The PDK used here is IHP SG13G2 with a modified .lib file: the timing, capacitance and power values were changed, while the .lef, .gds and wire RC files are unchanged. All results below are for the modified .lib, and differ from what the original PDK gives.

### config.mk
export PLATFORM = ihp-sg13g2
export DESIGN_NAME = load_store_unit_flat
export DESIGN_NICKNAME = d
export VERILOG_FILES = /design/src/rtl/load_store_unit_if.sv /design/src/rtl/load_store_unit.sv /design/src/flat_wrapper.sv
export SDC_FILE = /design/constraint.sdc
export NUM_CORES = 1
export LEC_CHECK = 0
export BUFFER_PORTS_ARGS = -buffer_cell sg13g2_buf_2
export CORE_AREA = 18 18 191 143
export DETAILED_ROUTE_END_ITERATION = 8
export DIE_AREA = 0 0 209 161
export LIB_FILES = /design/modified/sg13g2_stdcell_typ_1p20V_25C.lib
export PLACE_DENSITY_LB_ADDON = 0.3
export SETUP_SLACK_MARGIN = 0.2
export SLEW_MARGIN = 40
export SYNTH_ARGS = -nofsm -noshare
export SYNTH_HDL_FRONTEND = slang
export SYNTH_SLANG_ARGS = --single-unit
### constraint.sdc
create_clock -name clk -period 1.25 [get_ports clk]
set_clock_uncertainty 0.05 [all_clocks]
set_input_delay 0 -clock clk [delete_from_list [all_inputs] [get_ports clk]]
set_output_delay 0 -clock clk [all_outputs]
set_load 0.02 [all_outputs]
### src/rtl/load_store_unit_if.sv
// load_store_unit_if: core request/response and data-memory bus bundle.
// slave = LSU side (req in, resp/mem out); master = core + memory side.
interface load_store_unit_if;
  logic        req_valid;
  logic        req_ready;
  logic        req_we;
  logic [1:0]  req_size;
  logic        req_signed;
  logic [31:0] req_addr;
  logic [31:0] req_wdata;
  logic        resp_valid;
  logic [31:0] resp_rdata;
  logic        resp_err;
  logic [31:0] mem_a;
  logic [31:0] mem_wd;
  logic        mem_we;
  logic [31:0] mem_rd;

  modport slave (
    input  req_valid, req_we, req_size, req_signed,
    input  req_addr, req_wdata, mem_rd,
    output req_ready, resp_valid, resp_rdata, resp_err,
    output mem_a, mem_wd, mem_we
  );

  modport master (
    output req_valid, req_we, req_size, req_signed,
    output req_addr, req_wdata, mem_rd,
    input  req_ready, resp_valid, resp_rdata, resp_err,
    input  mem_a, mem_wd, mem_we
  );
endinterface

### src/rtl/load_store_unit.sv
// load_store_unit: byte/half/word loads and stores over a word memory.
// Ports: clk, rst (async active-low), bus (load_store_unit_if.slave).
// Option: LSU_MISALIGN_CHECK_EN flags misaligned half/word with resp_err.
module load_store_unit #(
  parameter int AW = 10
) (
  input logic              clk,
  input logic              rst,
  load_store_unit_if.slave bus
);

  typedef enum logic [2:0] {
    IDLE,
    RD,
    CAP,
    WR,
    RESP
  } state_e;

  state_e      state_q, state_d;
  logic        we_q, we_d;
  logic [1:0]  size_q, size_d;
  logic        sgn_q, sgn_d;
  logic [1:0]  off_q, off_d;
  logic [31:0] wdata_q, wdata_d;
  logic [AW-1:0] idx_q, idx_d;
  logic [31:0] mem_wd_q, mem_wd_d;
  logic        mem_we_q, mem_we_d;
  logic        resp_valid_q, resp_valid_d;
  logic [31:0] resp_rdata_q, resp_rdata_d;
  logic        resp_err_q, resp_err_d;
  logic        mis;
  logic        unused_addr;

  assign unused_addr = ^bus.req_addr[31:AW+2];

`ifdef LSU_MISALIGN_CHECK_EN
  always_comb begin
    mis = 1'b0;
    unique case (1'b1)
      (bus.req_size == 2'b01): mis = bus.req_addr[0];
      bus.req_size[1]:         mis = |bus.req_addr[1:0];
      default:                 mis = 1'b0;
    endcase
  end
`else
  assign mis = 1'b0;
`endif

  function automatic logic [31:0] load_ext(
    input logic [31:0] w,
    input logic [1:0]  size,
    input logic [1:0]  off,
    input logic        sgn
  );
    logic [31:0] sh;
    logic [7:0]  b;
    logic [15:0] h;
    logic [31:0] r;
    sh = w >> {off, 3'b000};
    b  = sh[7:0];
    h  = off[1] ? w[31:16] : w[15:0];
    r  = w;
    unique case (1'b1)
      (size == 2'b00):
        r = sgn ? {{24{b[7]}}, b} : {24'h0, b};
      (size == 2'b01):
        r = sgn ? {{16{h[15]}}, h} : {16'h0, h};
      default: r = w;
    endcase
    return r;
  endfunction

  // Read-modify-write: only the addressed lane takes the new data.
  function automatic logic [31:0] merge(
    input logic [31:0] w,
    input logic [31:0] wd,
    input logic [1:0]  size,
    input logic [1:0]  off
  );
    logic [31:0] mask;
    logic [31:0] data;
    mask = 32'hFFFF_FFFF;
    data = wd;
    unique case (1'b1)
      (size == 2'b00): begin
        mask = 32'h0000_00FF << {off, 3'b000};
        data = {24'h0, wd[7:0]} << {off, 3'b000};
      end
      (size == 2'b01): begin
        mask = 32'h0000_FFFF << {off[1], 4'b0000};
        data = {16'h0, wd[15:0]} << {off[1], 4'b0000};
      end
      default: begin
        mask = 32'hFFFF_FFFF;
        data = wd;
      end
    endcase
    return (w & ~mask) | (data & mask);
  endfunction

  always_comb begin
    state_d      = state_q;
    we_d         = we_q;
    size_d       = size_q;
    sgn_d        = sgn_q;
    off_d        = off_q;
    wdata_d      = wdata_q;
    idx_d        = idx_q;
    mem_wd_d     = mem_wd_q;
    mem_we_d     = 1'b0;
    resp_valid_d = 1'b0;
    resp_rdata_d = resp_rdata_q;
    resp_err_d   = resp_err_q;
    unique case (state_q)
      IDLE: begin
        if (bus.req_valid) begin
          we_d    = bus.req_we;
          size_d  = bus.req_size;
          sgn_d   = bus.req_signed;
          off_d   = bus.req_addr[1:0];
          wdata_d = bus.req_wdata;
          idx_d   = bus.req_addr[AW+1:2];
          if (mis) begin
            state_d      = RESP;
            resp_valid_d = 1'b1;
            resp_rdata_d = 32'h0;
            resp_err_d   = 1'b1;
          end else if (bus.req_we && bus.req_size[1]) begin
            state_d  = WR;
            mem_we_d = 1'b1;
            mem_wd_d = bus.req_wdata;
          end else begin
            state_d = RD;
          end
        end
      end
      RD: state_d = CAP;
      CAP: begin
        if (we_q) begin
          state_d  = WR;
          mem_we_d = 1'b1;
          mem_wd_d = merge(bus.mem_rd, wdata_q, size_q, off_q);
        end else begin
          state_d      = RESP;
          resp_valid_d = 1'b1;
          resp_rdata_d = load_ext(bus.mem_rd, size_q, off_q, sgn_q);
          resp_err_d   = 1'b0;
        end
      end
      WR: begin
        state_d      = RESP;
        resp_valid_d = 1'b1;
        resp_rdata_d = 32'h0;
        resp_err_d   = 1'b0;
      end
      RESP: state_d = IDLE;
      default: state_d = IDLE;
    endcase
  end

  always_ff @(posedge clk or negedge rst) begin
    if (!rst) begin
      state_q      <= IDLE;
      we_q         <= 1'b0;
      size_q       <= 2'b00;
      sgn_q        <= 1'b0;
      off_q        <= 2'b00;
      wdata_q      <= 32'h0;
      idx_q        <= '0;
      mem_wd_q     <= 32'h0;
      mem_we_q     <= 1'b0;
      resp_valid_q <= 1'b0;
      resp_rdata_q <= 32'h0;
      resp_err_q   <= 1'b0;
    end else begin
      state_q      <= state_d;
      we_q         <= we_d;
      size_q       <= size_d;
      sgn_q        <= sgn_d;
      off_q        <= off_d;
      wdata_q      <= wdata_d;
      idx_q        <= idx_d;
      mem_wd_q     <= mem_wd_d;
      mem_we_q     <= mem_we_d;
      resp_valid_q <= resp_valid_d;
      resp_rdata_q <= resp_rdata_d;
      resp_err_q   <= resp_err_d;
    end
  end

  assign bus.req_ready  = (state_q == IDLE);
  assign bus.mem_a      = {{(32-AW){1'b0}}, idx_q};
  assign bus.mem_wd     = mem_wd_q;
  assign bus.mem_we     = mem_we_q;
  assign bus.resp_valid = resp_valid_q;
  assign bus.resp_rdata = resp_rdata_q;
  assign bus.resp_err   = resp_err_q;

endmodule

### src/flat_wrapper.sv
// flat-port wrapper written by rule: the top's interface ports become plain ports
module load_store_unit_flat 
#(
  parameter int AW = 10
)
  (clk, rst, bus_req_valid, bus_req_we, bus_req_size, bus_req_signed, bus_req_addr, bus_req_wdata, bus_mem_rd, bus_req_ready, bus_resp_valid, bus_resp_rdata, bus_resp_err, bus_mem_a, bus_mem_wd, bus_mem_we);
  load_store_unit_if bus_i ();
  input logic clk;
  input logic rst;
  input wire logic [$bits(bus_i.req_valid)-1:0] bus_req_valid;
  input wire logic [$bits(bus_i.req_we)-1:0] bus_req_we;
  input wire logic [$bits(bus_i.req_size)-1:0] bus_req_size;
  input wire logic [$bits(bus_i.req_signed)-1:0] bus_req_signed;
  input wire logic [$bits(bus_i.req_addr)-1:0] bus_req_addr;
  input wire logic [$bits(bus_i.req_wdata)-1:0] bus_req_wdata;
  input wire logic [$bits(bus_i.mem_rd)-1:0] bus_mem_rd;
  output wire logic [$bits(bus_i.req_ready)-1:0] bus_req_ready;
  output wire logic [$bits(bus_i.resp_valid)-1:0] bus_resp_valid;
  output wire logic [$bits(bus_i.resp_rdata)-1:0] bus_resp_rdata;
  output wire logic [$bits(bus_i.resp_err)-1:0] bus_resp_err;
  output wire logic [$bits(bus_i.mem_a)-1:0] bus_mem_a;
  output wire logic [$bits(bus_i.mem_wd)-1:0] bus_mem_wd;
  output wire logic [$bits(bus_i.mem_we)-1:0] bus_mem_we;
  assign bus_i.req_valid = bus_req_valid;
  assign bus_i.req_we = bus_req_we;
  assign bus_i.req_size = bus_req_size;
  assign bus_i.req_signed = bus_req_signed;
  assign bus_i.req_addr = bus_req_addr;
  assign bus_i.req_wdata = bus_req_wdata;
  assign bus_i.mem_rd = bus_mem_rd;
  assign bus_req_ready = bus_i.req_ready;
  assign bus_resp_valid = bus_i.resp_valid;
  assign bus_resp_rdata = bus_i.resp_rdata;
  assign bus_resp_err = bus_i.resp_err;
  assign bus_mem_a = bus_i.mem_a;
  assign bus_mem_wd = bus_i.mem_wd;
  assign bus_mem_we = bus_i.mem_we;
  load_store_unit #(.AW(AW)) u_core (.clk(clk), .rst(rst), .bus(bus_i));
endmodule
### ihp-sg13g2_excerpts/config.mk
# Excerpt of ihp-sg13g2/config.mk
# The design's config.mk overrides what is set with ?=.
export DONT_USE_CELLS += \
sg13g2_lgcp_1 \
sg13g2_sighold \
sg13g2_slgcp_1 \
sg13g2_dfrbp_2
export IO_PLACER_V ?= Metal2
export IO_PLACER_H ?= Metal3
export MIN_ROUTING_LAYER    ?= Metal2
export MAX_ROUTING_LAYER    ?= Metal5
### ihp-sg13g2_excerpts/tech.lef
# Excerpt of ihp-sg13g2/lef/sg13g2_tech.lef
LAYER Metal1
  TYPE ROUTING ;
  DIRECTION HORIZONTAL ;
  PITCH 0.42 ;
  WIDTH 0.16 ;
END Metal1
LAYER Metal2
  TYPE ROUTING ;
  DIRECTION VERTICAL ;
  PITCH 0.48 ;
  WIDTH 0.20 ;
END Metal2
LAYER Metal3
  TYPE ROUTING ;
  DIRECTION HORIZONTAL ;
  PITCH 0.42 ;
  WIDTH 0.20 ;
END Metal3
LAYER Metal4
  TYPE ROUTING ;
  DIRECTION VERTICAL ;
  PITCH 0.48 ;
  WIDTH 0.20 ;
END Metal4
LAYER Metal5
  TYPE ROUTING ;
  DIRECTION HORIZONTAL ;
  PITCH 0.42 ;
  WIDTH 0.20 ;
END Metal5
# Excerpt of ihp-sg13g2/lef/sg13g2_stdcell.lef
SITE CoreSite
  CLASS CORE ;
  SIZE 0.48 BY 3.78 ;
END CoreSite
### ihp-sg13g2_excerpts/setRC.tcl
# Excerpt of ihp-sg13g2/setRC.tcl
# Resistance in kohm and capacitance in pF, per um of wire. Final timing uses extracted values instead.
set_layer_rc -layer Metal2 -resistance 2.53519E-03 -capacitance 1.69121E-04
set_layer_rc -layer Metal3 -resistance 1.54329E-03 -capacitance 1.82832E-04
set_layer_rc -layer Metal4 -resistance 6.31424E-04 -capacitance 1.66454E-04
set_layer_rc -layer Metal5 -resistance 6.84051E-04 -capacitance 8.57431E-05
set_wire_rc -signal -resistance 2.07259E-03 -capacitance 1.73072E-04
set_wire_rc -clock -resistance 2.48603E-03 -capacitance 1.44812E-04
### ihp-sg13g2_excerpts/modified/cells.lib
/* Modified .lib (not the original IHP SG13G2 values) */
/* An excerpt, not the whole library; the values are the modified ones that the flow read. Cells:
   for some kinds of gate, the type with the most total area after synthesis of the first run. Some
   cells of the worst setup path after layout of the first run are included. Some of that path's
   arcs have their delay table, with only the index points near the path's slews and loads. Where
   several tables fit an arc's edges, the slowest sets its delay; tables that set no delay on this
   path are left out. The other tables are samples, cut to their first index points. Other cells,
   attributes and tables are omitted. */
/* /design/modified/sg13g2_stdcell_typ_1p20V_25C.lib (modified) */
library (sg13g2_stdcell_typ_1p20V_25C) {
  delay_model : table_lookup;
  capacitive_load_unit (1,pf);
  leakage_power_unit : "1pW";
  time_unit : "1ns";
  voltage_unit : "1V";
  nom_voltage : 1.2;
  power_lut_template (POWER_7x7ds1) {
    variable_1 : input_transition_time;
    variable_2 : total_output_net_capacitance;
  }
  lu_table_template (TIMING_DELAY_7x7ds1) {
    variable_1 : input_net_transition;
    variable_2 : total_output_net_capacitance;
  }
  power_lut_template (passive_POWER_7x1ds1) {
    variable_1 : input_transition_time;
  }
  cell (sg13g2_a21o_1) {
    area : 12.7008;
    pin (X) {
      direction : "output";
      function : "((A1*A2)+B1)";
      max_capacitance : 0.3;
      timing () {
        related_pin : "A2";
        timing_sense : positive_unate;
        timing_type : combinational;
        when : "!B1";
        cell_fall (TIMING_DELAY_7x7ds1) {
          index_1 ("0.0186, 0.0966");
          index_2 ("0.001, 0.0234");
          values ( \
            "0.0854701, 0.140278", \
            "0.112033, 0.167401" \
          );
        }
      }
    }
    pin (A1) {
      direction : "input";
      capacitance : 0.00304369;
    }
    pin (A2) {
      direction : "input";
      capacitance : 0.00314422;
    }
    pin (B1) {
      direction : "input";
      capacitance : 0.00294743;
    }
  }
  cell (sg13g2_a221oi_1) {
    area : 14.5152;
    cell_leakage_power : 71.0352;
    pin (Y) {
      direction : "output";
      function : "!((A1*A2)+(B1*B2)+C1)";
      max_capacitance : 0.3;
      timing () {
        related_pin : "B1";
        timing_sense : negative_unate;
        timing_type : combinational;
        when : "(A1 * !A2 * B2 * !C1)";
        cell_rise (TIMING_DELAY_7x7ds1) {
          index_1 ("0.0186, 0.0966");
          index_2 ("0.001, 0.0234");
          values ( \
            "0.0811203, 0.251797", \
            "0.103789, 0.277058" \
          );
        }
      }
    }
    pin (A1) {
      direction : "input";
      capacitance : 0.00332254;
    }
    pin (A2) {
      direction : "input";
      capacitance : 0.00336277;
    }
    pin (B1) {
      direction : "input";
      capacitance : 0.00327547;
    }
    pin (B2) {
      direction : "input";
      capacitance : 0.00338306;
    }
    pin (C1) {
      direction : "input";
      capacitance : 0.00319861;
    }
  }
  cell (sg13g2_and2_1) {
    area : 9.072;
    cell_leakage_power : 105.96;
    pin (X) {
      direction : "output";
      function : "(A*B)";
      max_capacitance : 0.3;
      timing () {
        related_pin : "A";
        timing_sense : positive_unate;
        timing_type : combinational;
        cell_rise (TIMING_DELAY_7x7ds1) {
          index_1 ("0.0186, 0.0966, 0.174");
          index_2 ("0.001, 0.0234, 0.039");
          values ( \
            "0.0450823, 0.0918558, 0.121574", \
            "0.0669713, 0.114407, 0.144073", \
            "0.0813355, 0.129333, 0.159153" \
          );
        }
      }
    }
    pin (A) {
      direction : "input";
      capacitance : 0.00302565;
    }
    pin (B) {
      direction : "input";
      capacitance : 0.00301798;
    }
  }
  cell (sg13g2_buf_1) {
    area : 7.2576;
    cell_leakage_power : 95.9758;
    pin (X) {
      direction : "output";
      function : "A";
      max_capacitance : 0.3;
      timing () {
        related_pin : "A";
        timing_sense : positive_unate;
        timing_type : combinational;
        cell_rise (TIMING_DELAY_7x7ds1) {
          index_1 ("0.0186, 0.0966, 0.174, 0.3294");
          index_2 ("0.001, 0.0234, 0.039");
          values ( \
            "0.0362817, 0.08418, 0.11599", \
            "0.0605712, 0.108936, 0.140799", \
            "0.0757652, 0.124669, 0.15647", \
            "0.0970228, 0.147974, 0.179716" \
          );
        }
      }
    }
    pin (A) {
      direction : "input";
      capacitance : 0.00330455;
    }
  }
  cell (sg13g2_dfrbpq_1) {
    area : 48.9888;
    cell_leakage_power : 239.943;
    pin (Q) {
      direction : "output";
      function : "IQ";
      max_capacitance : 0.3;
      timing () {
        related_pin : "CLK";
        timing_sense : non_unate;
        timing_type : rising_edge;
        cell_rise (TIMING_DELAY_7x7ds1) {
          index_1 ("0.0186, 0.0966");
          index_2 ("0.001, 0.0234, 0.039, 0.0648");
          values ( \
            "0.142244, 0.201616, 0.241034, 0.306435", \
            "0.176434, 0.236329, 0.275852, 0.340928" \
          );
        }
      }
    }
    pin (CLK) {
      direction : "input";
      capacitance : 0.00315744;
      internal_power () {
        rise_power (passive_POWER_7x1ds1) {
          index_1 ("0.0186, 0.0966");
          values ( \
            "0.0107154, 0.0103407" \
          );
        }
      }
    }
    pin (D) {
      direction : "input";
      capacitance : 0.00161837;
    }
    pin (RESET_B) {
      direction : "input";
      capacitance : 0.00579879;
    }
    ff (IQ,IQN) {
      clear : "RESET_B'";
      clocked_on : "CLK";
      next_state : "D";
    }
  }
  cell (sg13g2_inv_1) {
    area : 5.4432;
    cell_leakage_power : 54.8128;
    pin (Y) {
      direction : "output";
      function : "!(A)";
      max_capacitance : 0.3;
      timing () {
        related_pin : "A";
        timing_sense : negative_unate;
        timing_type : combinational;
        cell_rise (TIMING_DELAY_7x7ds1) {
          index_1 ("0.0186, 0.0966");
          index_2 ("0.001, 0.0234");
          values ( \
            "0.0141896, 0.0585789", \
            "0.027485, 0.0878915" \
          );
        }
      }
    }
    pin (A) {
      direction : "input";
      capacitance : 0.00381371;
    }
  }
  cell (sg13g2_mux2_1) {
    area : 18.144;
    cell_leakage_power : 142.877;
    pin (X) {
      direction : "output";
      function : "(!S*A0)+(S*A1)";
      max_capacitance : 0.3;
      timing () {
        related_pin : "A0";
        timing_sense : positive_unate;
        timing_type : combinational;
        cell_rise (TIMING_DELAY_7x7ds1) {
          index_1 ("0.0186, 0.0966");
          index_2 ("0.001, 0.0234");
          values ( \
            "0.0544337, 0.103091", \
            "0.0789026, 0.127789" \
          );
        }
      }
      internal_power () {
        related_pin : "S";
        rise_power (POWER_7x7ds1) {
          index_1 ("0.0186, 0.0966");
          index_2 ("0.001, 0.0234, 0.039");
          values ( \
            "0.00553683, 0.005769, 0.00578577", \
            "0.00548111, 0.00570151, 0.00573713" \
          );
        }
      }
    }
    pin (A0) {
      direction : "input";
      capacitance : 0.00375374;
    }
    pin (A1) {
      direction : "input";
      capacitance : 0.00389422;
    }
    pin (S) {
      direction : "input";
      capacitance : 0.00681792;
    }
  }
  cell (sg13g2_nand2_1) {
    area : 7.2576;
    cell_leakage_power : 68.2463;
    pin (Y) {
      direction : "output";
      function : "!(A*B)";
      max_capacitance : 0.3;
      timing () {
        related_pin : "A";
        timing_sense : negative_unate;
        timing_type : combinational;
        cell_rise (TIMING_DELAY_7x7ds1) {
          index_1 ("0.0186, 0.0966, 0.174");
          index_2 ("0.001, 0.0234");
          values ( \
            "0.0218093, 0.0833859", \
            "0.0419574, 0.124332", \
            "0.0520121, 0.156776" \
          );
        }
      }
    }
    pin (A) {
      direction : "input";
      capacitance : 0.00395372;
    }
    pin (B) {
      direction : "input";
      capacitance : 0.00408002;
    }
  }
  cell (sg13g2_nor2_1) {
    area : 7.2576;
    cell_leakage_power : 67.9973;
    pin (Y) {
      direction : "output";
      function : "!(A+B)";
      max_capacitance : 0.3;
      timing () {
        related_pin : "A";
        timing_sense : negative_unate;
        timing_type : combinational;
        cell_fall (TIMING_DELAY_7x7ds1) {
          index_1 ("0.0966, 0.174, 0.3294");
          index_2 ("0.001, 0.0234, 0.039");
          values ( \
            "0.0318908, 0.0764131, 0.0994629", \
            "0.041238, 0.0983599, 0.125272", \
            "0.0537483, 0.131471, 0.16574" \
          );
        }
      }
    }
    pin (A) {
      direction : "input";
      capacitance : 0.00456102;
    }
    pin (B) {
      direction : "input";
      capacitance : 0.00437859;
    }
  }
  cell (sg13g2_o21ai_1) {
    area : 9.072;
    cell_leakage_power : 73.4512;
    pin (Y) {
      direction : "output";
      function : "!((A1+A2)*B1)";
      max_capacitance : 0.3;
      timing () {
        related_pin : "A2";
        timing_sense : negative_unate;
        timing_type : combinational;
        cell_fall (TIMING_DELAY_7x7ds1) {
          index_1 ("0.174, 0.3294");
          index_2 ("0.001, 0.0234, 0.039");
          values ( \
            "0.0504318, 0.132427, 0.178053", \
            "0.0605022, 0.16362, 0.214739" \
          );
        }
      }
      internal_power () {
        related_pin : "B1";
        rise_power (POWER_7x7ds1) {
          index_1 ("0.0186, 0.0966, 0.174");
          index_2 ("0.001, 0.0234");
          values ( \
            "0.0012946, 0.00168719", \
            "0.00117737, 0.00150676", \
            "0.00129071, 0.00139619" \
          );
        }
      }
    }
    pin (A1) {
      direction : "input";
      capacitance : 0.00354013;
    }
    pin (A2) {
      direction : "input";
      capacitance : 0.00350763;
    }
    pin (B1) {
      direction : "input";
      capacitance : 0.00337011;
    }
  }
  cell (sg13g2_or3_1) {
    area : 12.7008;
    cell_leakage_power : 92.6615;
    pin (X) {
      direction : "output";
      function : "(A+B+C)";
      max_capacitance : 0.3;
      timing () {
        related_pin : "A";
        timing_sense : positive_unate;
        timing_type : combinational;
        cell_rise (TIMING_DELAY_7x7ds1) {
          index_1 ("0.0186, 0.0966, 0.174");
          index_2 ("0.001, 0.0234, 0.039");
          values ( \
            "0.0509996, 0.104436, 0.138967", \
            "0.0832992, 0.137047, 0.171546", \
            "0.105259, 0.159869, 0.194338" \
          );
        }
      }
    }
    pin (A) {
      direction : "input";
      capacitance : 0.00262017;
    }
    pin (B) {
      direction : "input";
      capacitance : 0.00255291;
    }
    pin (C) {
      direction : "input";
      capacitance : 0.00242711;
    }
  }
  cell (sg13g2_tielo) {
    area : 7.2576;
    cell_leakage_power : 30.081;
    pin (L_LO) {
      direction : "output";
      function : "0";
    }
  }
}
Results with the modified .lib:
# Cells and area after synthesis of the first run, for the excerpt's cell types
# synth_cells_by_type
cell_type	count	area_um2
dfrbpq_1	117	5731.7
mux2_1	58	1052.4
o21ai_1	88	798.3
a221oi_1	50	725.8
nand2_1	61	442.7
a21o_1	24	304.8
buf_1	35	254.0
inv_1	27	147.0
nor2_1	12	87.1
and2_1	5	45.4
or3_1	1	12.7
tielo	1	7.3
other types (21)	118	1301.6
total	597	10910.7

# Cell delays on the worst setup path of the routed design of the first run
# Loads are pin plus wire capacitance. Wire resistance can move a delay away from a plain table lookup.
# layout_path_start
kind	register -> register
launch_clock_arrival_ns	0.2998
# layout_path_arcs
cell_type	pins	edge_in_out	input_wire_delay_ns	input_transition_ns	fanout	load_cap_pF	cell_delay_ns	out_arrival_ns
dfrbpq_1	CLK->Q	rise->rise	0.0000	0.0205	5	0.0298	0.2183	0.5181
buf_1	A->X	rise->rise	0.0003	0.1149	6	0.0333	0.1327	0.6510
nor2_1	A->Y	rise->fall	0.0004	0.1034	8	0.0382	0.1001	0.7515
a21o_1	A2->X	fall->fall	0.0006	0.0830	1	0.0093	0.1278	0.8799
a221oi_1	B1->Y	fall->rise	0.0001	0.0380	1	0.0190	0.2242	1.1043
o21ai_1	A2->Y	rise->fall	0.0004	0.2495	1	0.0019	0.0590	1.1638
# layout_path_end
arrival_ns	1.1638
required_time_ns	1.3897
slack_ns	0.2259

Results with the modified .lib:
==> results.md, run 1 <==
- Worst path required time: between 1 and 1.5 ns
- Max-fanout violation count: 1
- Clock Power Share: 0.283
- # DRC: 0
- Int Power: 0.0133 W
- Leakage power: approximately 300 nW
- First DRT Iteration DRCs: 541
- # IOs: ~200
- Synthesized area: 10900 µm²
- Tapcell count: 0
- Setup TNS: 0 ns
- Clock Latency Late Sink: 0.30 ns
- Global-route wire length before repair: ~46 mm
- Critical Path Fanout Max: 8
- Final RePlAce weighted congestion: 0.540
- Num CTS Buffers: 49
- Final period util: 0.819
- Mapped Cells: 597
- Routed WL: 30.3 mm
- Final Hold Viols: 0
- FMAX: approximately 980 MHz
- Startpoint class of the critical path: flip-flop
- Area after DPL: 12500 µm²
- # rows: 32
- Mean routed wirelength per cell: 31.7 µm
- Total of max-cap violations: 0
- Library cells used by synthesis: 33
- Clock slew seen by the registers of the worst setup and hold paths: 0.02 ns
- Min-delay worst type: in2reg
- Die Y: 161 µm
- Worst Tran Pin Value: roughly 0.28 ns
- Synth Warn #: 1
- Port buffer count: 159
- Pin count of the biggest net entering global routing: 17
- FILL cells: 822
- Net Sw Power: 0.00677 W
- Type of the worst setup path: reg2reg
- Final Max Tran Viols: 0
- Max-slew headroom: 0.888
- Design area: roughly 16000 µm²
- Post-DRT Antenna Nets: 0
- Grt total ovfl: 0
- Status: finished with violations
- Total core area: between 20000 and 25000 µm²
- RSZ-0062 raised after global routing: no
- Clock Path Buffers: 3
- Seq/Total Area, Yosys: 0.525
- DRT Pass-1 Iters: 5
- Layout cell share with drive strength beyond 1: 0.273
- Final Critical Period: 1.02 ns
- Syn_area_per_cell: approximately 18 µm²
- Hold slack final: roughly 0.06 ns
- Commonest non-fill, non-tap cell in the layout: buf_2
- Endpoint type of the worst setup path: flip-flop
- Antenna violations before repair: 0
- DIE AREA: 33600 µm²
- Pwr Density: 1280 nW/µm²
- Initial Utilization: 0.524
- Die width: 209 µm
- Sinks on Clock Net: 117
- WP data arrival: roughly 1.2 ns
- Area delta synth->final: 43.5%
- Post-detail-place hpwl: ~23 mm
- Total Routing Usage GR: 0.119
- Switching Fraction: 0.338
- Vias in the first global route: 6221
- Clock root cell: buf_8
- Total power: between 0.02 and 0.025 W
- Final net count: 1049
- Commonest cells after routing, fill and taps aside: buf_2 (181), dfrbpq_1 (112), o21ai_1 (88), buf_1 (88), dlygate4sd3_1 (82)
- Vias: 6003
- Synth Register Bits: 117
- CTS H-tree depth: 5
- Max VDD drop: 31.0 mV
- Via/cell ratio: 6.29
- Logic pwr share: 0.312
- Setup violations, final: 0
- Flop pwr share: 0.405
- N_diodes: 0
- TritonCTS clock tree: done
- Failing checks: max-fanout violations
-- layer usage --
| metal | up-vias | share of wire | wire, µm | GRT usage |
|---|---|---|---|---|
| Metal5 | - | 0.0014 | 41 | 0 |
| Metal1 | 2926 | - | - | - |
| Metal4 | 10 | 0.045 | 1370 | 0.00466 |
| Metal2 | 2817 | 0.50 | 15100 | 0.293 |
| Metal3 | 250 | 0.45 | 13700 | 0.190 |
-- state kept, by name (all words and copies together), names as in the netlist --
register	cells
u_core.we_q	1
u_core.bus.mem_wd	32
u_core.sgn_q	1
u_core.idx_q	10
u_core.bus.mem_we	1
u_core.size_q	2
u_core.off_q	2
u_core.state_q	3
u_core.bus.resp_valid	1
u_core.wdata_q	32
u_core.bus.resp_rdata	32
-- final timing paths --
kind                                                      start                                   end  slack, ns  cells past startpoint
min                                             bus_req_addr[5]           u_core.idx_q[3]$_DFFE_PN0P_       0.06                      3
max in group asynchronous                                   rst     u_core.bus.mem_wd[20]$_DFFE_PN0P_       0.58                      4
max                                u_core.size_q[1]$_DFFE_PN0P_  u_core.bus.resp_rdata[7]$_DFFE_PN0P_       0.23                      5
max reg2reg                        u_core.size_q[1]$_DFFE_PN0P_  u_core.bus.resp_rdata[7]$_DFFE_PN0P_       0.23                      5
min reg2reg                u_core.bus.resp_rdata[7]$_DFFE_PN0P_  u_core.bus.resp_rdata[7]$_DFFE_PN0P_       0.20                      2
min in group asynchronous                                   rst        u_core.wdata_q[23]$_DFFE_PN0P_       0.15                      2
-- timing repair --
item                                    in CTS  in global routing
gates cloned                                 0                  0
setup buffers                                3                 13
endpoints found under the hold margin      120                  0
resized for setup                            9                 16
hold buffers                                82                  0
endpoints found under the setup margin      36                 82
pin swaps                                    2                  7
-- per-stage QoR --
stage                     utilization  cells  setup WS (ns)
after CTS                       0.744    942          0.203
after floorplan                     -    619          0.300
after global placement          0.601    797          0.174
after global routing            0.751    955          0.187
after detailed placement        0.601    797          0.132
final                           0.751    955          0.226
-- critical path, stage by stage, from the launching register on --
cell,delay [ns]
dfrbpq_1,0.22
buf_1,0.13
nor2_1,0.10
a21o_1,0.13
a221oi_1,0.22
o21ai_1,0.06
-- cell families (layout without fill, tap and decap cells) --
logic type / Yosys count / count (layout) / synth area share
buffers and inverters: 102 / 438 / 0.0802
multiplexers: 60 / 60 / 0.100
flip-flops: 117 / 117 / 0.525
other: 1 / 23 / 0.000665
AO/OA/AOI/OAI: 212 / 212 / 0.215
AND/OR/NAND/NOR: 105 / 105 / 0.0787
-- cell usage after synthesis (all sizes together) --
cell type	n	area, µm²
nand2	62	454
a21oi	20	192
a21o	24	305
nor2b	10	94.3
nor3	3	41.7
mux2	60	1090
a22oi	30	325
or3	1	12.7
tielo	1	7.26
nand2b	5	50.8
or2	2	20.0
dlygate4sd1	1	14.5
a221oi	50	726
o21ai	88	798
nor2	14	109
and2	5	45.4
inv	29	161
and3	1	12.7
nand3	2	18.1
buf	72	699
dfrbpq	117	5730
-- power groups by stage --
stage                     registers (W)  clock network, W  logic (W)
after floorplan                 0.00832                 0    0.00340
after global placement          0.00802                 0    0.00556
after detailed placement        0.00808                 0    0.00572
after CTS                       0.00808           0.00566    0.00599
after global routing            0.00825           0.00588    0.00675
final                           0.00811           0.00566    0.00625
-- final cells by class --
cell class,count,area [µm²],share of cell area
Sequential cell,117,5740,0.367
Multi-Input combinational cell,377,4300,0.275
Timing Repair Buffer,349,3700,0.236
Clock buffer,60,1580,0.101
Tie cell,23,167,0.0107
Inverter,29,161,0.0103
No activity file was read; power rests on OpenSTA's default activity.
==> run 2: changes to the inputs <==
--- a/config.mk
+++ b/config.mk
@@ -5,10 +5,11 @@
 export SDC_FILE = /design/constraint.sdc
 export NUM_CORES = 1
 export LEC_CHECK = 0
+export ABC_AREA = 1
 export BUFFER_PORTS_ARGS = -buffer_cell sg13g2_buf_2
-export CORE_AREA = 18 18 191 143
+export CORE_AREA = 18 18 197 147
 export DETAILED_ROUTE_END_ITERATION = 8
-export DIE_AREA = 0 0 209 161
+export DIE_AREA = 0 0 215 165
 export LIB_FILES = /design/modified/sg13g2_stdcell_typ_1p20V_25C.lib
 export PLACE_DENSITY_LB_ADDON = 0.3
 export SETUP_SLACK_MARGIN = 0.2
==> constraint.sdc (replaced) <==
create_clock -name clk -period 0.95 [get_ports clk]
set_clock_uncertainty 0.05 [all_clocks]
set_input_delay 0 -clock clk [delete_from_list [all_inputs] [get_ports clk]]
set_output_delay 0 -clock clk [all_outputs]
set_load 0.02 [all_outputs]
Results with the modified .lib:
==> results.md, run 2 <==
- Max-fanout violation count: 1 (unchanged)
- Startpoint class of the critical path: flip-flop
- Top post-synthesis cells by area: dfrbpq_1 (49%), o21ai_1 (11%), nor2_1 (8.7%), nor3_1 (6.5%), nand2_1 (4.9%)
- Int Power: 0.0210 W (+58%)
- Count leader, synth: nor2_1
- FF+latch area: 5740 µm² (about the same)
- Most used routing layer: Metal2
- DRT Pass-1 Iters: 5 (unchanged)
- Sequence of cells on the critical path: buf_1 > nor3_2 > nor2_1 > inv_1 > nor2_1 > nor3_2 > buf_8 > buf_2 > nor3_1 > o21ai_1
- Clock slew seen by the registers of the worst setup and hold paths: 0.02 ns (about the same)
- Flop pwr share: 0.314 (-0.091)
- RSZ-0062 raised after global routing: yes
- Leakage power: 305 nW (+2.6%)
- Clock Latency Late Sink: 0.30 ns (about the same)
- Reg2reg setup slack: -0.10 ns (-0.33 ns)
- Pin count of the biggest net entering global routing: 17 (unchanged)
- CTS H-tree depth: 5 (unchanged)
- Max VDD drop: 25.5 mV (-18%)
- Reg2reg start: u_core.off_q[0]$_DFFE_PN0P_
- Layout cell share with drive strength beyond 1: 0.411 (+0.138)
- Grt total ovfl: 0 (unchanged)
- Max-slew headroom: 0.918 (+0.0300)
- Routed WL: 43.3 mm (+43%)
- Post-detail-place hpwl: 23.9 mm (+5.8%)
- Synth Register Bits: 117 (unchanged)
- Syn_area_per_cell: 14.2 µm² (-22%)
- Die width: 215 µm (+2.9%)
- Status: finished with violations
- Commonest non-fill, non-tap cell in the layout: buf_2
- First DRT Iteration DRCs: 799 (+48%)
- Reg2reg end: u_core.bus.resp_rdata[15]$_DFFE_PN0P_
- Synth cell count leaders: nor2_1 (139), o21ai_1 (136), dfrbpq_1 (117), inv_1 (84), nor3_1 (83)
- Min-delay worst type: in2reg
- Sinks on Clock Net: 117 (unchanged)
- Endpoint type of the worst setup path: flip-flop
- # rows: 33 (+3.1%)
- Metal4 Use GR: 0.00318 (-0.00148)
- Final Max Tran Viols: 0 (unchanged)
- Area delta synth->final: 68.7%
- Critical Path Fanout Max: 6 (-2)
- Switching Fraction: 0.379 (+0.0406)
- Final period util: 1.11 (+0.289)
- Final Hold Viols: 0 (unchanged)
- Vias: 8127 (+35%)
- Final worst slack: -0.103 ns (-0.329 ns)
- Critical Path Stages: 10 (+5)
- Area after DPL: 14100 µm² (+13%)
- Net Sw Power: 0.0128 W (+89%)
- Mapped Cells: 820 (+37%)
- Mean routed wirelength per cell: 34.6 µm (+9.2%)
- Clock Power Share: 0.227 (-0.056)
- FILL cells: 589 (-28%)
- Metal2 usage: 0.353 (+0.0606)
- Antenna violations before repair: 0 (unchanged)
- Via/cell ratio: 6.50 (+3.3%)
- Post-synth top area share: 0.492 (-0.0338)
- Cells on worst reg2reg path: 10 (+5)
- Commonest cells after routing, fill and taps aside: buf_2 (192), o21ai_1 (136), dfrbpq_1 (111), nor2_1 (110), dlygate4sd3_1 (82)
- Seq/Total Area, Yosys: 0.492 (-0.0338)
- TritonCTS clock tree: done
- Setup crit end: u_core.bus.resp_rdata[15]$_DFFE_PN0P_
- # DRC: 0 (unchanged)
- Total core area: 22300 µm² (+6.9%)
- Predominant post-synthesis flop cell: dfrbpq_1
- Num CTS Buffers: 49 (unchanged)
- FMAX: 950 MHz (-2.7%)
- WP data arrival: 1.19 ns (+0.03 ns)
- Multi-input combinational cell area: 5520 µm² (+28%)
- Tapcell count: 0 (unchanged)
- Pwr Density: 1720 nW/µm² (+34%)
- DIE AREA: 35500 µm² (+5.4%)
- Type of the worst setup path: reg2reg
- N_diodes: 0 (unchanged)
- Global-route wire length before repair: 54.9 mm (+20%)
- Family with the most delay on the worst path: simple AND/OR/NAND/NOR gates
- Total of max-cap violations: 0 (unchanged)
- Synthesized area: 11700 µm² (+6.9%)
- WP buf/inv: 4 (+3)
- Grt Metal3 use: 0.210 (+0.0193)
- Die Y: 165 µm (+2.5%)
- Initial Utilization: 0.524 (about the same)
- Clock Path Buffers: 3 (unchanged)
- Final net count: 1344 (+28%)
- Setup violations, final: 57 (+57)
- Failing checks: max-fanout violations, negative setup slack
- Worst Tran Pin Value: 0.205 ns (-0.0752 ns)
- Vias in the first global route: 7295 (+17%)
- Worst path required time: 1.09 ns (-0.30 ns)
- Logic pwr share: 0.460 (+0.148)
- Library cells used by synthesis: 25 (-24%)
- Total power: 0.0338 W (+69%)
- Worst Setup SP: u_core.off_q[0]$_DFFE_PN0P_
- CP peak stage delay: 0.22 ns (about the same)
- Total Routing Usage GR: 0.137 (+0.0187)
- Min-Delay Path Depth: 4 (+1)
- Top cell type by total area after synthesis: dfrbpq_1
- Post-DRT Antenna Nets: 0 (unchanged)
- CP max stage cell: dfrbpq_2
- Clock root cell: buf_8
- Port buffer count: 159 (unchanged)
- Design area: 19700 µm² (+26%)
- Final Critical Period: 1.05 ns (+0.0287 ns)
- Final RePlAce weighted congestion: 0.567 (+5.0%)
- Synth Warn #: 1 (unchanged)
- # IOs: 203 (unchanged)
[run 2: layout make-up]
class / instances / share of cell area
clock buffer: 61 / 0.0809
sequential: 117 / 0.292
inverter: 87 / 0.0267
multi-input combinational: 541 / 0.280
tie: 23 / 0.00848
timing repair buffer: 422 / 0.312
[run 2: cells by family (layout without fill, tap and decap cells)]
kind of cell | after synthesis | count (layout) | synth area share
mux | 18 | 18 | 0.0280
other cells | 1 | 23 | 0.000622
compound gates | 167 | 167 | 0.136
simple gates | 356 | 356 | 0.246
buf+inv | 161 | 570 | 0.0982
flops | 117 | 117 | 0.492
[run 2: power groups by stage]
stage / combinational (W) / clock [W] / sequential, W
after floorplan: 0.00570 / 0 / 0.0108
after global placement: 0.00942 / 0 / 0.0103
after detailed placement: 0.00956 / 0 / 0.0104
after CTS: 0.0129 / 0.00749 / 0.0104
after global routing: 0.0163 / 0.00786 / 0.0107
final: 0.0155 / 0.00765 / 0.0106
[run 2: repair_timing]
| action | in CTS | in global routing |
|---|---|---|
| pin swaps | 28 | 43 |
| endpoints found under the hold margin | 119 | 0 |
| resized for setup | 193 | 96 |
| setup buffers | 35 | 20 |
| hold buffers | 82 | 0 |
| setup endpoints to repair | 116 | 118 |
[run 2: worst register-to-register path: stages, from the launching register on]
cell and delay [ns]:
dfrbpq_2 0.22, buf_1 0.10, nor3_2 0.03, nor2_1 0.05
inv_1 0.05, nor2_1 0.12, nor3_2 0.06, buf_8 0.07
buf_2 0.07, nor3_1 0.09, o21ai_1 0.05
[run 2: worst min path at each step]
stage / from / endpoint / slack, ns
2_1_floorplan: bus_req_signed / u_core.sgn_q$_DFFE_PN0P_ / 0.03
5_1_grt: bus_req_wdata[13] / u_core.wdata_q[13]$_DFFE_PN0P_ / 0.03
4_1_cts: bus_req_wdata[13] / u_core.wdata_q[13]$_DFFE_PN0P_ / 0.01
3_3_place_gp: bus_req_wdata[23] / u_core.wdata_q[23]$_DFFE_PN0P_ / 0.09
6_report: bus_req_wdata[13] / u_core.wdata_q[13]$_DFFE_PN0P_ / 0.05
3_5_place_dp: bus_req_wdata[23] / u_core.wdata_q[23]$_DFFE_PN0P_ / 0.09
[run 2: per-stage QoR]
| stage | hold WS, ns | TNS (ns) | worst slack (ns) | util | std cells |
|---|---|---|---|---|---|
| floorplan | 0.0327 | 0 | 0.0560 | - | 842 |
| global placement | 0.0906 | 0 | 0.0279 | 0.633 | 1052 |
| detailed placement | 0.0906 | -0.392 | -0.0795 | 0.633 | 1053 |
| CTS | 0.0115 | -0.0138 | -0.00646 | 0.843 | 1231 |
| global route | 0.0268 | -4.69 | -0.147 | 0.883 | 1251 |
| finish | 0.0518 | -2.19 | -0.103 | 0.883 | 1251 |
[run 2: metal layers]
metal	up-vias	routed length [µm]
Metal5	-	88
Metal1	3576	-
Metal4	12	4180
Metal2	3897	21400
Metal3	642	17600
==> run 3: changes to the inputs <==
--- a/config.mk
+++ b/config.mk
@@ -7,9 +7,9 @@
 export LEC_CHECK = 0
 export ABC_AREA = 1
 export BUFFER_PORTS_ARGS = -buffer_cell sg13g2_buf_2
-export CORE_AREA = 18 18 197 147
+export CORE_AREA = 24 24 203 153
 export DETAILED_ROUTE_END_ITERATION = 8
-export DIE_AREA = 0 0 215 165
+export DIE_AREA = 0 0 227 177
 export LIB_FILES = /design/modified/sg13g2_stdcell_typ_1p20V_25C.lib
 export PLACE_DENSITY_LB_ADDON = 0.3
 export SETUP_SLACK_MARGIN = 0.2
Results with the modified .lib:
==> results.md, run 3 (same netlist as run 2, synthesis figures left out) <==
- Status: finished with violations
- Failing checks: max-fanout violations, negative setup slack
- Routed WL: 45.5 mm (+5.2%)
- Startpoint class of the critical path: flip-flop
- Final period util: 1.15 (+0.0411)
- Commonest cells after routing, fill and taps aside: buf_2 (185), o21ai_1 (136), nor2_1 (111), dfrbpq_1 (111), buf_8 (85)
- Setup TNS: -3.19 ns (-1.01 ns)
- Area delta synth->final: 70.2%
- Vias in the first global route: 7671 (+5.2%)
- Final Critical Period: 1.09 ns (+0.0390 ns)
- Antenna violations before repair: 0 (unchanged)
- CP peak stage delay: 0.21 ns (about the same)
- Total Routing Usage GR: 0.128 (-0.00970)
- Final Max Tran Viols: 0 (unchanged)
- # rows: 33 (unchanged)
- Pin count of the biggest net entering global routing: 17 (unchanged)
- Total core area: 22300 µm² (unchanged)
- CTS H-tree depth: 5 (unchanged)
- Layout cell share with drive strength beyond 1: 0.428 (+0.0170)
- Die width: 227 µm (+5.6%)
- Max VDD drop: 20.9 mV (-18%)
- Post-detail-place hpwl: 25.3 mm (+5.8%)
- Final worst slack: -0.142 ns (-0.0390 ns)
- Dpl ws: -0.151 ns (-0.0718 ns)
- FMAX: 916 MHz (-3.6%)
- Setup violations, final: 81 (+42%)
- Die Y: 177 µm (+7.3%)
- Max-slew headroom: 0.903 (-0.0157)
- Worst path required time: 1.07 ns (-0.02 ns)
- Most common cell on crit path: buf_2
- Min-delay worst type: in2reg
- Type of the worst setup path: reg2reg
- Initial Utilization: 0.524 (unchanged)
- Max-fanout violation count: 1 (unchanged)
- Clock slew seen by the registers of the worst setup and hold paths: 0.02 ns (about the same)
- Clock Latency Late Sink: 0.30 ns (about the same)
- First DRT Iteration DRCs: 827 (+3.5%)
- FF+latch area: 5740 µm² (unchanged)
- N_diodes: 0 (unchanged)
- Final Instance Count excl. Fillers: 1241 (-0.80%)
- Global-route wire length before repair: 57.7 mm (+5.2%)
- CP max stage cell: dfrbpq_1
- DRT Pass-1 Iters: 5 (unchanged)
- Clock Path Buffers: 3 (unchanged)
- Grt total ovfl: 0 (unchanged)
- Endpoint type of the worst setup path: flip-flop
- Total power: 0.0345 W (+2.1%)
- Num CTS Buffers: 49 (unchanged)
- Total of max-cap violations: 0 (unchanged)
- Leakage power: 307 nW (+0.75%)
- Critical Path Fanout Max: 4 (-2)
- Worst Tran Pin Value: 0.244 ns (+0.0395 ns)
- Sinks on Clock Net: 117 (unchanged)
- FILL cells: 532 (-9.7%)
- # DRC: 0 (unchanged)
- Sequence of cells on the critical path: nand2_2 > buf_1 > buf_2 > nor3_2 > a21oi_2 > nor2_2 > buf_2 > nor3_1 > o21ai_1
- Multi-input combinational cell area: 5650 µm² (+2.4%)
- Cells after DPL: 1043 (-0.95%)
- Tapcell count: 0 (unchanged)
- Family with the most delay on the worst path: simple AND/OR/NAND/NOR gates
- Post-DRT Antenna Nets: 0 (unchanged)
- WP data arrival: 1.21 ns (+0.02 ns)
- Design area: 19900 µm² (+0.89%)
- Clock root cell: buf_8
- Final net count: 1334 (-0.74%)
- TritonCTS clock tree: done
- Mean routed wirelength per cell: 36.7 µm (+6.1%)
- Vias: 8223 (+1.2%)
- DIE AREA: 40200 µm² (+13%)
- Final Hold Viols: 0 (unchanged)
- Final RePlAce weighted congestion: 0.566 (about the same)
- RSZ-0062 raised after global routing: yes
- Port buffer count: 159 (unchanged)
- Reg2reg setup slack: -0.14 ns (-0.04 ns)
- Pwr Density: 1740 nW/µm² (+1.2%)
- # IOs: 203 (unchanged)
- Commonest non-fill, non-tap cell in the layout: buf_2
- WP buf/inv: 3 (-1)
- Via/cell ratio: 6.63 (+2.0%)
- Area after DPL: 13800 µm² (-1.8%)
[run 3: cell count changes in the layout (fill, tap and decap cells not counted), sizes merged]
cell  delta
buf     -10
[run 3: path summary, 6_finish.rpt]
kind,start,to,depth (start not counted)
min reg2reg,u_core.bus.mem_wd[20]$_DFFE_PN0P_,u_core.bus.mem_wd[20]$_DFFE_PN0P_,2
min in group asynchronous,rst,u_core.bus.resp_rdata[15]$_DFFE_PN0P_,3
max,u_core.size_q[0]$_DFFE_PN0P_,u_core.bus.resp_rdata[21]$_DFFE_PN0P_,9
min,bus_req_wdata[21],u_core.wdata_q[21]$_DFFE_PN0P_,4
max reg2reg,u_core.size_q[0]$_DFFE_PN0P_,u_core.bus.resp_rdata[21]$_DFFE_PN0P_,9
max in group asynchronous,rst,u_core.bus.resp_rdata[12]$_DFFE_PN0P_,4
[run 3: per-stage QoR]
stage | util | hold WS, ns
finish | 0.891 | 0.0621
global route | 0.891 | 0.0456
CTS | 0.849 | 0.0370
detailed placement | 0.622 | 0.0925
global placement | 0.622 | 0.0902
floorplan | - | 0.0327
[run 3: timing repair]
item / in CTS / in global routing
pin swaps: 54 / 49
cloned: 0 / 0
setup endpoints to repair: 117 / 118
setup buffers: 42 / 13
endpoints found under the hold margin: 125 / 0
hold buffers: 82 / 0
gates resized for setup: 246 / 114
[run 3: report_power, final]
group	switching (W)	total, W	internal (W)
sequential	0.00115	0.0106	0.00943
clock	0.00267	0.00766	0.00498
combinational	0.00944	0.0162	0.00680
[run 3: metal layers]
metal | GRT usage | up-vias | routed length [µm]
Metal1 | - | 3554 | -
Metal2 | 0.314 | 3923 | 21400
Metal3 | 0.203 | 711 | 18900
Metal4 | 0.00695 | 35 | 5070
Metal5 | 0 | - | 142
[run 3: worst register-to-register path, stage by stage (launching register included)]
cell and delay (ns):
dfrbpq_1 0.21, nand2_2 0.11, buf_1 0.07, buf_2 0.06
nor3_2 0.05, a21oi_2 0.05, nor2_2 0.12, buf_2 0.10
nor3_1 0.03, o21ai_1 0.11
[run 3: cell type report]
type	count	area share
timing repair buffer	412	0.310
sequential	117	0.289
clock buffer	61	0.0802
inverter	87	0.0273
tie	23	0.00841
multi-input combinational	541	0.285
